### config.mk
export PLATFORM = ihp-sg13g2
export DESIGN_NAME = match_sequencer
export DESIGN_NICKNAME = d
export VERILOG_FILES = /design/src/rtl/match_sequencer.sv
export SDC_FILE = /design/constraint.sdc
export NUM_CORES = 1
export LEC_CHECK = 0
export BUFFER_PORTS_ARGS = -buffer_cell sg13g2_buf_2
export CAP_MARGIN = 20
export CORE_UTILIZATION = 56
export CTS_CLUSTER_DIAMETER = 150
export DETAILED_ROUTE_END_ITERATION = 7
export GPL_TIMING_DRIVEN = 0
export PLACE_DENSITY = 0.85
export SETUP_SLACK_MARGIN = 0.02
export SYNTH_ARGS = -nofsm -noshare
export SYNTH_HDL_FRONTEND = slang
export SYNTH_SLANG_ARGS = --single-unit
export TNS_END_PERCENT = 1
### constraint.sdc
create_clock -name clk -period 1.41 [get_ports clk]
set_input_delay 0.2115 -clock clk [delete_from_list [all_inputs] [get_ports clk]]
set_output_delay 0.2115 -clock clk [all_outputs]
set_load 0.02 [all_outputs]
### src/rtl/match_sequencer.sv
// Match-level sequencer wrapped around a single-round reaction game FSM.
// It spaces rounds with a reset gap, judges false starts and grants, and tracks the score.
module match_sequencer #(
   parameter int ROUNDS_TO_WIN = 3,
   parameter int GAP_CYCLES    = 1000
) (
   input  logic       clk,
   input  logic       rst_in,
   input  logic       start_in,
   input  logic       req1,
   input  logic       req2,
   input  logic       cd_active,
   input  logic       gnt1,
   input  logic       gnt2,
   input  logic       round_done,
   output logic       game_rst_n_out,
   output logic [2:0] score1_out,
   output logic [2:0] score2_out,
   output logic [1:0] match_winner_out,
   output logic [1:0] foul_out,
   output logic       busy_out
);

   localparam int CW = (GAP_CYCLES > 1) ? $clog2(GAP_CYCLES) : 1;
   localparam logic [2:0]    WIN_CNT  = 3'(ROUNDS_TO_WIN);
   localparam logic [CW-1:0] GAP_LOAD = CW'(GAP_CYCLES - 1);

   typedef enum logic [2:0] {IDLE, GAP, PLAY, SCORE, MATCH_END} state_t;

   state_t        state, next_state;
   logic [CW-1:0] gap_cnt;
   logic          res_vld;
   logic          res_p2;
   logic [1:0]    foul_reg;
   logic [2:0]    score1, score2;
   logic [1:0]    winner;

   logic       fs_single, fs_both, grant_now, p1_win, p2_win, gap_entry;
   logic [2:0] score1_inc, score2_inc;

   // A false start only counts while no grant has settled the round yet.
   assign fs_single  = (state == PLAY) && cd_active && !res_vld && (req1 ^ req2);
   assign fs_both    = (state == PLAY) && cd_active && !res_vld && req1 && req2;
   assign grant_now  = !res_vld && (gnt1 || gnt2);
   assign score1_inc = score1 + 3'd1;
   assign score2_inc = score2 + 3'd1;
   assign p1_win     = res_vld && !res_p2 && (score1_inc == WIN_CNT);
   assign p2_win     = res_vld &&  res_p2 && (score2_inc == WIN_CNT);
   assign gap_entry  = (next_state == GAP) && (state != GAP);

   always_ff @(posedge clk or posedge rst_in) begin
      if (rst_in) state <= IDLE;
      else        state <= next_state;
   end

   always_comb begin
      next_state = state;
      case (state)
         IDLE:      if (start_in) next_state = GAP;
         GAP:       if (gap_cnt == '0) next_state = PLAY;
         PLAY: begin
            if (fs_single)       next_state = SCORE;
            else if (fs_both)    next_state = GAP;
            else if (round_done) next_state = (res_vld || gnt1 || gnt2) ? SCORE : GAP;
         end
         SCORE:     next_state = (p1_win || p2_win) ? MATCH_END : GAP;
         MATCH_END: if (start_in) next_state = GAP;
         default:   next_state = IDLE;
      endcase
   end

   always_ff @(posedge clk or posedge rst_in) begin
      if (rst_in) begin
         gap_cnt  <= '0;
         res_vld  <= 1'b0;
         res_p2   <= 1'b0;
         foul_reg <= 2'b00;
         score1   <= 3'd0;
         score2   <= 3'd0;
         winner   <= 2'b00;
      end else begin
         if (gap_entry) begin
            gap_cnt  <= GAP_LOAD;
            res_vld  <= 1'b0;
            res_p2   <= 1'b0;
            foul_reg <= 2'b00;
            if (state == IDLE || state == MATCH_END) begin
               score1 <= 3'd0;
               score2 <= 3'd0;
               winner <= 2'b00;
            end
         end else if (state == GAP && gap_cnt != '0) begin
            gap_cnt <= gap_cnt - 1'b1;
         end

         if (state == PLAY) begin
            if (fs_single) begin
               res_vld  <= 1'b1;
               res_p2   <= req1;
               foul_reg <= req1 ? 2'b01 : 2'b10;
            end else if (!fs_both && grant_now) begin
               res_vld <= 1'b1;
               res_p2  <= gnt2;
            end
         end

         // Capped increments keep the score from ever passing the win count.
         if (state == SCORE && res_vld) begin
            if (!res_p2 && score1 < WIN_CNT) score1 <= score1_inc;
            if ( res_p2 && score2 < WIN_CNT) score2 <= score2_inc;
            if (p1_win)      winner <= 2'b01;
            else if (p2_win) winner <= 2'b10;
         end
      end
   end

   assign game_rst_n_out   = (state == PLAY);
   assign busy_out         = (state == GAP) || (state == PLAY) || (state == SCORE);
   assign foul_out         = (state == SCORE) ? foul_reg : 2'b00;
   assign score1_out       = score1;
   assign score2_out       = score2;
   assign match_winner_out = winner;

endmodule

==> Yosys cells after proc, flatten, opt, wreduce, memory -nomap -nowiden <==
Cells that the tools add are included.
{ "word_totals": {"reg_bits": 25, "inputBits": 9, "out_inout_bits": 12, "wordCells": 89} }
{ "op_classes": {"addsub": 3, "magnitude_cmp": 2, "eq_ne": 8, "mux": 36, "bitwise_logic": 1, "reduce_logical": 31} }
{ "op_table": {"columns": ["operator", "n"], "rows": [
  ["two-way mux 3 bit", 14],
  ["two-way mux 2 bit", 11],
  ["two-way mux 10 bit", 2],
  ["logical AND 1 bit", 16],
  ["== test 3 x 2 -> 1 bit, second input constant", 4],
  ["case mux 3 bit (4 select lines)", 1],
  ["logical NOT 10 bit", 1],
  ["nonzero test 10 bit", 1],
  ["subtractor 10 x 1 -> 10 bit, second input constant", 1],
  ["two-way mux 1 bit", 8],
  ["logical OR 1 bit", 7],
  ["adder 3 x 1 -> 3 bit, second input constant", 2],
  ["== test 3 x 1 -> 1 bit, second input constant", 2],
  ["< comparator 3 x 2 -> 1 bit, second input constant", 2],
  ["== test 3 bit, second input constant", 1],
  ["logical NOT 1 bit", 3],
  ["logical NOT 3 bit", 1],
  ["!= test 3 x 1 -> 1 bit, second input constant", 1],
  ["nonzero test 2 bit", 1],
  ["OR reduction 2 bit", 1],
  ["bitwise XOR 1 bit", 1]
]} }

==> Depth between registers and ports, before layout <==
Gate-level depths: netlist (run 1).
{ "depth": {"word_depth": 14, "mapped_depth": 8, "ltp_nobuf": 7} }

==> Least setup slack after synthesis (run 1) <==
OpenSTA, ideal clock, no wires.
{ "synth_timing": {"path_type": "register -> register", "start": "reg state[1]", "end": "reg foul_reg[1]", "setup_time_ns": 0.128, "arrival_time_ns": 1.108, "t_required_ns": 1.282, "path_slack_ns": 0.174, "stages_incl_launch_ff": 9, "n_path_buf": 2, "period_less_slack_ns": 1.236, "path_cell_list": "dfrbpq_1 nand2b_1 nor2_1 nand3_1 buf_2 o21ai_1 buf_1 nand3_1 a22oi_1"} }
{ "synth_between": {"elab_chain_cells": 13, "elab_cells_between_ends": 23, "cone_classes": "eq/ne: 6; mux: 9; reduce/logical: 8"} }
{ "synth_rtl": {"columns": ["item", "line", "source"], "rows": [
  ["start, declared", "30", "state_t state, next_state;"],
  ["start signal, assigned", "53", "else state <= next_state;"],
  ["== test 3 x 2 -> 1 bit *", null, null],
  ["net game_rst_n_out", "16", "output logic game_rst_n_out,"],
  ["logical AND 1 bit (2 in series)", "42, 43", null],
  ["logical AND 1 bit (2 in series)", "43", "assign fs_both = (state == PLAY) && cd_active && !res_vld && req1 && req2;"],
  ["two-way mux 3 bit", "63", "else if (fs_both) next_state = GAP;"],
  ["two-way mux 3 bit", "62", "if (fs_single) next_state = SCORE;"],
  ["case mux 3 bit (4 select lines)", "58", "case (state)"],
  ["== test 3 x 1 -> 1 bit", "49", "assign gap_entry = (next_state == GAP) && (state != GAP);"],
  ["logical AND 1 bit", "49", null],
  ["two-way mux 2 bit", "82", "if (gap_entry) begin"],
  ["two-way mux 2 bit", "97", "if (fs_single) begin"],
  ["two-way mux 2 bit *", "96", "if (state == PLAY) begin"],
  ["end signal, assigned", "100", "foul_reg <= req1 ? 2'b01 : 2'b10;"],
  ["end, declared", "34", "logic [1:0] foul_reg;"]
]} }
Mark *: on every way through the listed nets, which the timed path passes. The rest lies on a longest branch.
A chain may end at the register's enable or synchronous reset.

==> Worst setup path after layout (run 1) <==
{ "layout_timing": {"start": "reg gap_cnt[1]", "end": "reg gap_cnt[5]"} }
{ "layout_between": {"elab_chain_cells": 6, "elab_cells_between_ends": 11, "cone_classes": "add/sub: 1; eq/ne: 1; mux: 4; reduce/logical: 5"} }
{ "layout_rtl": {"columns": ["item", "line", "source"], "rows": [
  ["start, declared", "31", "logic [CW-1:0] gap_cnt;"],
  ["start signal, assigned", "93", "gap_cnt <= gap_cnt - 1'b1;"],
  ["logical NOT 10 bit *", "60", "GAP: if (gap_cnt == '0) next_state = PLAY;"],
  ["two-way mux 3 bit *", "60", null],
  ["case mux 3 bit (4 select lines) *", "58", null],
  ["net next_state[0]", "30", null],
  ["== test 3 x 1 -> 1 bit *", "49", null],
  ["logical AND 1 bit *", "49", null],
  ["two-way mux 10 bit or nonzero test 2 bit (tied branches)", null, null]
]} }
Mark *: on every way through the listed nets, which the timed path passes. The rest lies on a longest branch. The select of a mux whose other input is x is not followed.

==> results.json, run 1 <==
{
  "r2r-end": "gap_cnt[5]",
  "num_rows": 17,
  "dpl_worst_slack_ns": -0.08826,
  "grt_max_degree": 9,
  "max-vdd-ir-drop_mv": 4.078,
  "worstMarginPinSlew_ns": 0.4145,
  "post-route-util_pct": 66.81,
  "fin_skew_ns": 0.01347,
  "place_hpwl_um": 3309,
  "grt_pass1_wl_um": 7106,
  "seqPwrFrac_pct": 70.6,
  "tap_cells": 0,
  "route.vias.total": 1260,
  "clkSinkCount": 25,
  "synth_comb_area_leader": "simple AND/OR/NAND/NOR gates",
  "die_w_um": 101.4,
  "synth_top_area_share_pct": 49.60,
  "grt_pass1_vias": 1154,
  "die_y_um": 101.4,
  "worstSkewPairLatency_ns": 0.22,
  "critPathCaptureType": "register",
  "p_sw_mw": 0.3240,
  "syn_inst": 154,
  "nets": 201,
  "core_sq_um": 4226,
  "hp-class": "input port to register",
  "reg2reg_slack_ns": 0.08,
  "antenna_cells": 0,
  "reg2reg_depth": 8,
  "fp.dieArea_sq_um": 10280,
  "drtIter0Drc": 99,
  "start_util_pct": 58.44,
  "cts_buffers": 5,
  "reg2reg_from": "gap_cnt[1]",
  "wl_per_cell_um": 22.51,
  "clk_path_buf_depth": 2,
  "cts_root_buf": "buf_2",
  "largest_reg_flops": 10,
  "yosys_warnings": 1,
  "relSlewSlack_pct": 83.47,
  "power_frac_clock_pct": 14.5,
  "synth_commonest_cells": "25 x dfrbpq_1, 16 x nand3_1, 15 x o21ai_1",
  "ant_nets": 0,
  "synth_area_leaders": "dfrbpq_1 50%, nand3_1 5.9%, o21ai_1 5.5%",
  "synthSimpleGateAreaFrac_pct": 35.05,
  "p_per_area_nw_per_um2": 565.8,
  "regMostFlops": "gap_cnt",
  "startpoint_type": "register",
  "power_mw": 1.597,
  "h-tree-depth": 2,
  "io-pin-count": 21,
  "p_sw_share_pct": 20.28,
  "ys.flop_type": "dfrbpq_1",
  "syn2layout_area_growth_pct": 14.33,
  "clock.fmax_mhz": 754.0,
  "internal_power_mw": 1.273,
  "drive_gt1_share_pct": 25.91,
  "dr.pass1.iters": 4,
  "cp.arrival_ns": 1.43,
  "finalCritPeriodShare_pct": 94.06,
  "worstPathRequired_ns": 1.51,
  "drc": 0,
  "hold_slack_ns": 0.1567,
  "status": "finished, final reports clean",
  "drv_fanout": 0,
  "drv_cap": 0,
  "yosys.cell_count.top_type": "dfrbpq_1",
  "syn_area_sq_um": 2469,
  "ys_ff_latch": 25,
  "whs_path_depth": 2,
  "synth_compound_area_share_pct": 12.12,
  "cp_max_fo": 4,
  "pwr-share-comb_pct": 14.9,
  "critPathKind": "register to register",
  "grt_usage_pct": 6.087,
  "setup-violations-final": 0,
  "synth.largest_area_cell": "dfrbpq_1",
  "synth_cell_types": 30,
  "synthMuxAreaShare_pct": 0,
  "leakagePower_nw": 102.3,
  "report.final.slew_viol_count": 0,
  "antenna_found_initial": 0,
  "synth_nets": 163,
  "setup_ws_ns": 0.08371,
  "avgViaCountPerCell": 6.528,
  "clkTransAtPathRegs_ns": 0.09,
  "worstHoldStart": "req1",
  "hold_viol": 0,
  "fin_crit_ns": 1.326,
  "fin_tns_setup_ns": 0,
  "io_buffers": 20,
  "worstHoldEndpoint": "foul_reg[1]",
  "synth-seq-area-share_pct": 49.60,
  "wirelength_um": 4345,
  "synth_xor_area_share_pct": 0,
  "synth.avg_cell_area_sq_um": 16.04,
  "grt_overflow": 0,
  "cts_tree": "built",
  "globalplace.congestion": 0.4685
}
==> logic make-up (layout without fill, tap and decap cells) <==
| logic type | Yosys count | count (layout) |
|---|---|---|
| simple gates | 88 | 88 |
| buf+inv | 10 | 49 |
| flops | 25 | 25 |
| compound gates | 31 | 31 |
==> worst max-delay path, stage by stage (launching register included) <==
cell      delay [ns]
dfrbpq_2        0.22
nor4_2          0.17
nand3b_1        0.16
nor4_2          0.14
a21o_2          0.13
buf_1           0.12
inv_2           0.05
a21o_1          0.11
a21o_1          0.10
==> what timing repair did <==
| item | 4_1_cts | 5_1_grt |
|---|---|---|
| gates resized for setup | 1 | 10 |
| setup buffers | 2 | 3 |
| pin swaps | 2 | 3 |
| setup endpoints to repair | 5 | 12 |
| hold buffers | 0 | 0 |
==> per-layer routing <==
| layer | track usage, % | routed length, um |
|---|---|---|
| Metal2 | 17.47 | 2497 |
| Metal5 | 0 | 0 |
| Metal4 | 0.1879 | 193 |
| Metal3 | 8.052 | 1654 |
==> cell type report <==
class	instances	area, sq um
buffer	3	39.92
clock buffer	5	45.36
clock inverter	3	16.33
fill	213	1403
inverter	7	39.92
multi-input combinational	119	1183
sequential	25	1234
timing repair buffer	31	264.9
==> through the flow <==
step	area, sq um	std cells
CTS	2772	190
floorplan	2469	154
global route	2823	193
finish	2823	193
detailed placement	2694	180
global placement	2651	174
==> cell usage in the layout, fill, tap and decap left out, types with 4 or more instances in the layout <==
cell,n
or2_1,5
buf_1,10
nor3_1,6
nor2_1,7
a21oi_1,10
nand3b_1,5
dfrbpq_2,5
nand3_1,16
inv_1,9
nand2b_1,6
dfrbpq_1,20
o21ai_1,15
nand2_1,13
and2_1,4
buf_2,28
==> worst max path at each step <==
stage | start | endpoint | slack, ns | depth (start not counted)
2_1_floorplan | state[1] | foul_reg[1] | 0.17 | 8
3_3_place_gp | req1 | gap_cnt[5] | 0.08 | 7
3_5_place_dp | gap_cnt[0] | gap_cnt[0] | -0.09 | 8
4_1_cts | state[1] | foul_reg[1] | 0.02 | 9
5_1_grt | gap_cnt[4] | gap_cnt[4] | -0.008 | 8
6_report | gap_cnt[1] | gap_cnt[5] | 0.08 | 8
==> power groups by stage <==
stage | combinational [mW] | sequential, mW | clock (mW)
after floorplan | 0.169 | 1.13 | 0
after global placement | 0.214 | 1.14 | 0
after detailed placement | 0.224 | 1.14 | 0
after CTS | 0.231 | 1.12 | 0.240
after global routing | 0.268 | 1.13 | 0.262
final | 0.238 | 1.13 | 0.232
(Power assumes the default switching activity.)
==> inputs of run 2 (changes only) <==
- CAP_MARGIN: 20 -> unset
- REMOVE_ABC_BUFFERS: unset -> 1
- SETUP_SLACK_MARGIN: 0.02 -> 0.3
==> results.json, run 2 (same netlist as run 1, synthesis figures left out) <==
{
  "largest_reg_flops": 10,
  "relSlewSlack_pct": 83.17,
  "pwr-share-comb_pct": 15.8,
  "critPathCaptureType": "register",
  "clkTransAtPathRegs_ns": 0.08,
  "stdcell_count": 195,
  "setup-violations-final": 0,
  "h-tree-depth": 2,
  "clock.fmax_mhz": 735.8,
  "cts_hold_buffers": 0,
  "die_y_um": 101.4,
  "max-vdd-ir-drop_mv": 5.266,
  "start_util_pct": 58.44,
  "leakagePower_nw": 98.88,
  "cp.arrival_ns": 1.47,
  "p_per_area_nw_per_um2": 564.7,
  "io-pin-count": 21,
  "route.vias.total": 1242,
  "syn2layout_area_growth_pct": 16.31,
  "drive_gt1_share_pct": 27.69,
  "hold_viol": 0,
  "p_sw_mw": 0.3371,
  "fin_tns_setup_ns": 0,
  "report.final.slew_viol_count": 0,
  "io_buffers": 20,
  "rsz0062_at_grt": "yes",
  "wl_per_cell_um": 24.16,
  "reg2reg_slack_ns": 0.05,
  "drv_cap": 0,
  "dr.pass1.iters": 4,
  "hp-class": "input port to register",
  "grt_overflow": 0,
  "startpoint_type": "register",
  "layout_common_cells": "27 x buf_2, 18 x dfrbpq_1, 16 x nand3_1, 15 x o21ai_1, 14 x nand2_1",
  "worstPathRequired_ns": 1.52,
  "globalplace.congestion": 0.4647,
  "status": "finished, final reports clean",
  "drtIter0Drc": 111,
  "grt_usage_pct": 6.635,
  "grt_max_degree": 9,
  "cts_root_buf": "buf_2",
  "clk_path_buf_depth": 2,
  "grt_pass1_vias": 1215,
  "crit_chain": "nor2b_2, nand2_1, or3_1, a21o_2, buf_2, or3_2, a21o_1",
  "seqPwrFrac_pct": 70.0,
  "tap_cells": 0,
  "antenna_cells": 0,
  "fp.dieArea_sq_um": 10280,
  "ant_nets": 0,
  "internal_power_mw": 1.285,
  "max_stage_delay_ns": 0.22,
  "crit_family": "simple AND/OR/NAND/NOR gates",
  "num_rows": 17,
  "regMostFlops": "gap_cnt",
  "final_common_cell": "buf_2",
  "core_sq_um": 4226,
  "worstMarginPinSlew_ns": 0.4221,
  "critPathKind": "register to register",
  "post-route-util_pct": 67.97,
  "hold_slack_ns": 0.1579,
  "place_hpwl_um": 3440,
  "antenna_found_initial": 0,
  "fin_crit_ns": 1.359,
  "die_w_um": 101.4,
  "avgViaCountPerCell": 6.369,
  "dpl_worst_slack_ns": -0.06031,
  "nets": 203,
  "drv_fanout": 0,
  "wirelength_um": 4711,
  "cts_tree": "built",
  "path_buf_inv": 1,
  "finalCritPeriodShare_pct": 96.39,
  "p_sw_share_pct": 20.78,
  "cp_max_fo": 6,
  "clkSinkCount": 25,
  "worstSkewPairLatency_ns": 0.21,
  "drc": 0,
  "power_frac_clock_pct": 14.2,
  "cpMaxStageDelayCell": "dfrbpq_2",
  "setup_ws_ns": 0.05097,
  "fin_skew_ns": 0.007479,
  "post-place-cells": 178,
  "grt_pass1_wl_um": 7639,
  "cts_buffers": 5
}
run 2: power by group through the flow:
stage / logic (mW) / clock network (mW) / registers [mW]
after global placement: 0.207 / 0 / 1.14
after global routing: 0.290 / 0.263 / 1.14
after floorplan: 0.163 / 0 / 1.13
final: 0.256 / 0.230 / 1.14
after CTS: 0.243 / 0.236 / 1.13
after detailed placement: 0.222 / 0 / 1.14
run 2: cell type report:
| type | instances | area (sq um) |
|---|---|---|
| Sequential cell | 25 | 1237 |
| Timing Repair Buffer | 36 | 324.8 |
| Inverter | 7 | 50.80 |
| Multi-Input combinational cell | 119 | 1198 |
| Fill cell | 215 | 1354 |
| Clock buffer | 5 | 45.36 |
| Clock inverter | 3 | 16.33 |
run 2: stage by stage:
| step | area [sq um] | total power [mW] |
|---|---|---|
| final | 2872 | 1.622 |
| after global routing | 2872 | 1.693 |
| after CTS | 2811 | 1.612 |
| after detailed placement | 2662 | 1.366 |
| after global placement | 2611 | 1.346 |
| after floorplan | 2429 | 1.296 |
run 2: final timing paths:
check                            startpoint             to  cells past startpoint
worst min-delay path                   req1    foul_reg[1]                      2
worst min register to register  foul_reg[0]    foul_reg[0]                      2
worst max register to register     state[0]     gap_cnt[5]                      7
min in group asynchronous            rst_in       state[0]                      3
worst max-delay path               state[0]     gap_cnt[5]                      7
max in group asynchronous            rst_in  score1_out[2]                      4
run 2: what timing repair did:
item | in CTS | in global routing
gates resized for setup | 10 | 12
pin swaps | 4 | 5
endpoints found under the setup margin | 23 | 24
setup buffers | 8 | 1
run 2: layer usage:
| layer | track usage (%) | vias up | wire, um |
|---|---|---|---|
| Metal1 | - | 646 | - |
| Metal2 | 20.15 | 559 | 2848 |
| Metal3 | 8.121 | 35 | 1696 |
| Metal4 | 0 | 2 | 153 |
| Metal5 | 0 | - | 12 |
==> inputs of run 3 (changes only) <==
- MAX_ROUTING_LAYER: unset -> Metal4
==> results.json, run 3 (same netlist as run 1, synthesis figures left out) <==
{
  "status": "finished, final reports clean",
  "tap_cells": 0,
  "io-pin-count": 21,
  "internal_power_mw": 1.285,
  "r2r-end": "gap_cnt[5]",
  "design_area_sq_um": 2872,
  "critPathCaptureType": "register",
  "worstHoldEndpoint": "foul_reg[1]",
  "post-place-cells": 178,
  "route.vias.total": 1244,
  "nets": 203,
  "grt_pass1_vias": 1225,
  "drtIter0Drc": 110,
  "place_hpwl_um": 3440,
  "core_sq_um": 4226,
  "die_w_um": 101.4,
  "globalplace.congestion": 0.5701,
  "grt_max_degree": 9,
  "dpl-instance-area_sq_um": 2662,
  "clkTransAtPathRegs_ns": 0.08,
  "drc": 0,
  "grt_overflow": 0,
  "p_per_area_nw_per_um2": 565.5,
  "start_util_pct": 58.44,
  "rsz0062_at_grt": "yes",
  "dr.pass1.iters": 4,
  "worstMarginPinSlew_ns": 0.4211,
  "nFillCells": 215,
  "reg2reg_depth": 7,
  "io_buffers": 20,
  "clkSinkCount": 25,
  "critPathKind": "register to register",
  "worstPathRequired_ns": 1.52,
  "cp.arrival_ns": 1.47,
  "finalCritPeriodShare_pct": 96.62,
  "relSlewSlack_pct": 83.20,
  "worstHoldStart": "req1",
  "drv_cap": 0,
  "reg2reg_from": "state[0]",
  "wl_per_cell_um": 24.26,
  "power_mw": 1.624,
  "pwr-share-comb_pct": 15.9,
  "cts_buffers": 5,
  "max-vdd-ir-drop_mv": 5.290,
  "setup_ws_ns": 0.04766,
  "reg2reg_slack_ns": 0.05,
  "antenna_cells": 0,
  "p_sw_mw": 0.3388,
  "whs_path_depth": 2,
  "setup-violations-final": 0,
  "drive_gt1_share_pct": 27.69,
  "stdcell_count": 195,
  "seqPwrFrac_pct": 70.0,
  "antenna_found_initial": 0,
  "clock.fmax_mhz": 734.0,
  "report.final.slew_viol_count": 0,
  "drv_fanout": 0,
  "leakagePower_nw": 98.87,
  "avgViaCountPerCell": 6.379,
  "cts_root_buf": "buf_2",
  "layout_common_cells": "27 x buf_2, 18 x dfrbpq_1, 16 x nand3_1, 15 x o21ai_1, 14 x nand2_1",
  "power_frac_clock_pct": 14.2,
  "fp.dieArea_sq_um": 10280,
  "final_common_cell": "buf_2",
  "clk_path_buf_depth": 2,
  "grt_usage_pct": 9.269,
  "ant_nets": 0,
  "num_rows": 17,
  "cts_hold_buffers": 0,
  "hp-class": "input port to register",
  "syn2layout_area_growth_pct": 16.31,
  "startpoint_type": "register",
  "cp_max_fo": 6,
  "die_y_um": 101.4,
  "fin_skew_ns": 0.007517,
  "p_sw_share_pct": 20.86,
  "hold_viol": 0,
  "largest_reg_flops": 10,
  "fin_crit_ns": 1.362,
  "cts_tree": "built",
  "grt_pass1_wl_um": 7675,
  "h-tree-depth": 2,
  "worstSkewPairLatency_ns": 0.21,
  "wirelength_um": 4730,
  "dpl_worst_slack_ns": -0.06031,
  "regMostFlops": "gap_cnt"
}
==> run 3: cell counts in the layout (fill, tap and decap cells not counted) <==
Identical to the previous run, type by type.
==> run 3: worst max path at each step <==
stage	slack, ns	from	cells past startpoint	endpoint
2_1_floorplan	0.08	state[1]	6	foul_reg[1]
3_3_place_gp	-0.02	state[1]	6	foul_reg[1]
3_5_place_dp	-0.06	gap_cnt[0]	8	gap_cnt[5]
4_1_cts	0.09	gap_cnt[1]	10	gap_cnt[8]
5_1_grt	-0.06	gap_cnt[1]	10	gap_cnt[8]
6_report	0.05	state[0]	7	gap_cnt[5]
==> run 3: area by class of cell <==
| cell class | count | area [sq um] | share of cell area, % |
|---|---|---|---|
| clock inverters | 3 | 16.33 | 0.5685 |
| flip-flops and latches | 25 | 1237 | 43.08 |
| repair buffers | 36 | 324.8 | 11.31 |
| clock buffers | 5 | 45.36 | 1.579 |
| multi-input cells | 119 | 1198 | 41.69 |
| inverters | 7 | 50.80 | 1.769 |
==> run 3: critical path: stages, from the launching register on <==
cell and delay (ns):
dfrbpq_2 0.22, nor2b_2 0.14, nand2_1 0.11, or3_1 0.20, a21o_2 0.16, buf_2 0.11, or3_2 0.19, a21o_1 0.12
==> run 3: layer usage <==
metal	wire length, um	vias to the layer above	global-route usage (%)
Metal1	-	643	-
Metal2	2863	566	20.10
Metal3	1711	35	8.121
Metal4	155	0	0
Metal5	0	-	-
==> run 3: power by group through the flow <==
stage / Sequential [mW] / Clock (mW) / Combinational (mW)
2_1_floorplan: 1.13 / 0 / 0.163
3_3_place_gp: 1.14 / 0 / 0.207
3_5_place_dp: 1.14 / 0 / 0.222
4_1_cts: 1.13 / 0.236 / 0.243
5_1_grt: 1.14 / 0.264 / 0.291
6_report: 1.14 / 0.230 / 0.258
==> run 3: per-stage QoR <==
stage                      TNS, ns  hold slack (ns)  utilization, %
after floorplan                  0           0.2657               -
after global placement    -0.01675           0.2777           61.79
after detailed placement  -0.08797           0.2833           62.99
after CTS                        0           0.1530           66.51
after global routing       -0.1204           0.1513           67.97
final                            0           0.1592           67.97
==> run 3: what timing repair did <==
| item | in CTS | in global routing |
|---|---|---|
| resized for setup | 10 | 12 |
| cloned | 0 | 0 |
| pin swaps | 4 | 8 |
| endpoints found under the setup margin | 23 | 24 |
| setup buffers | 8 | 1 |
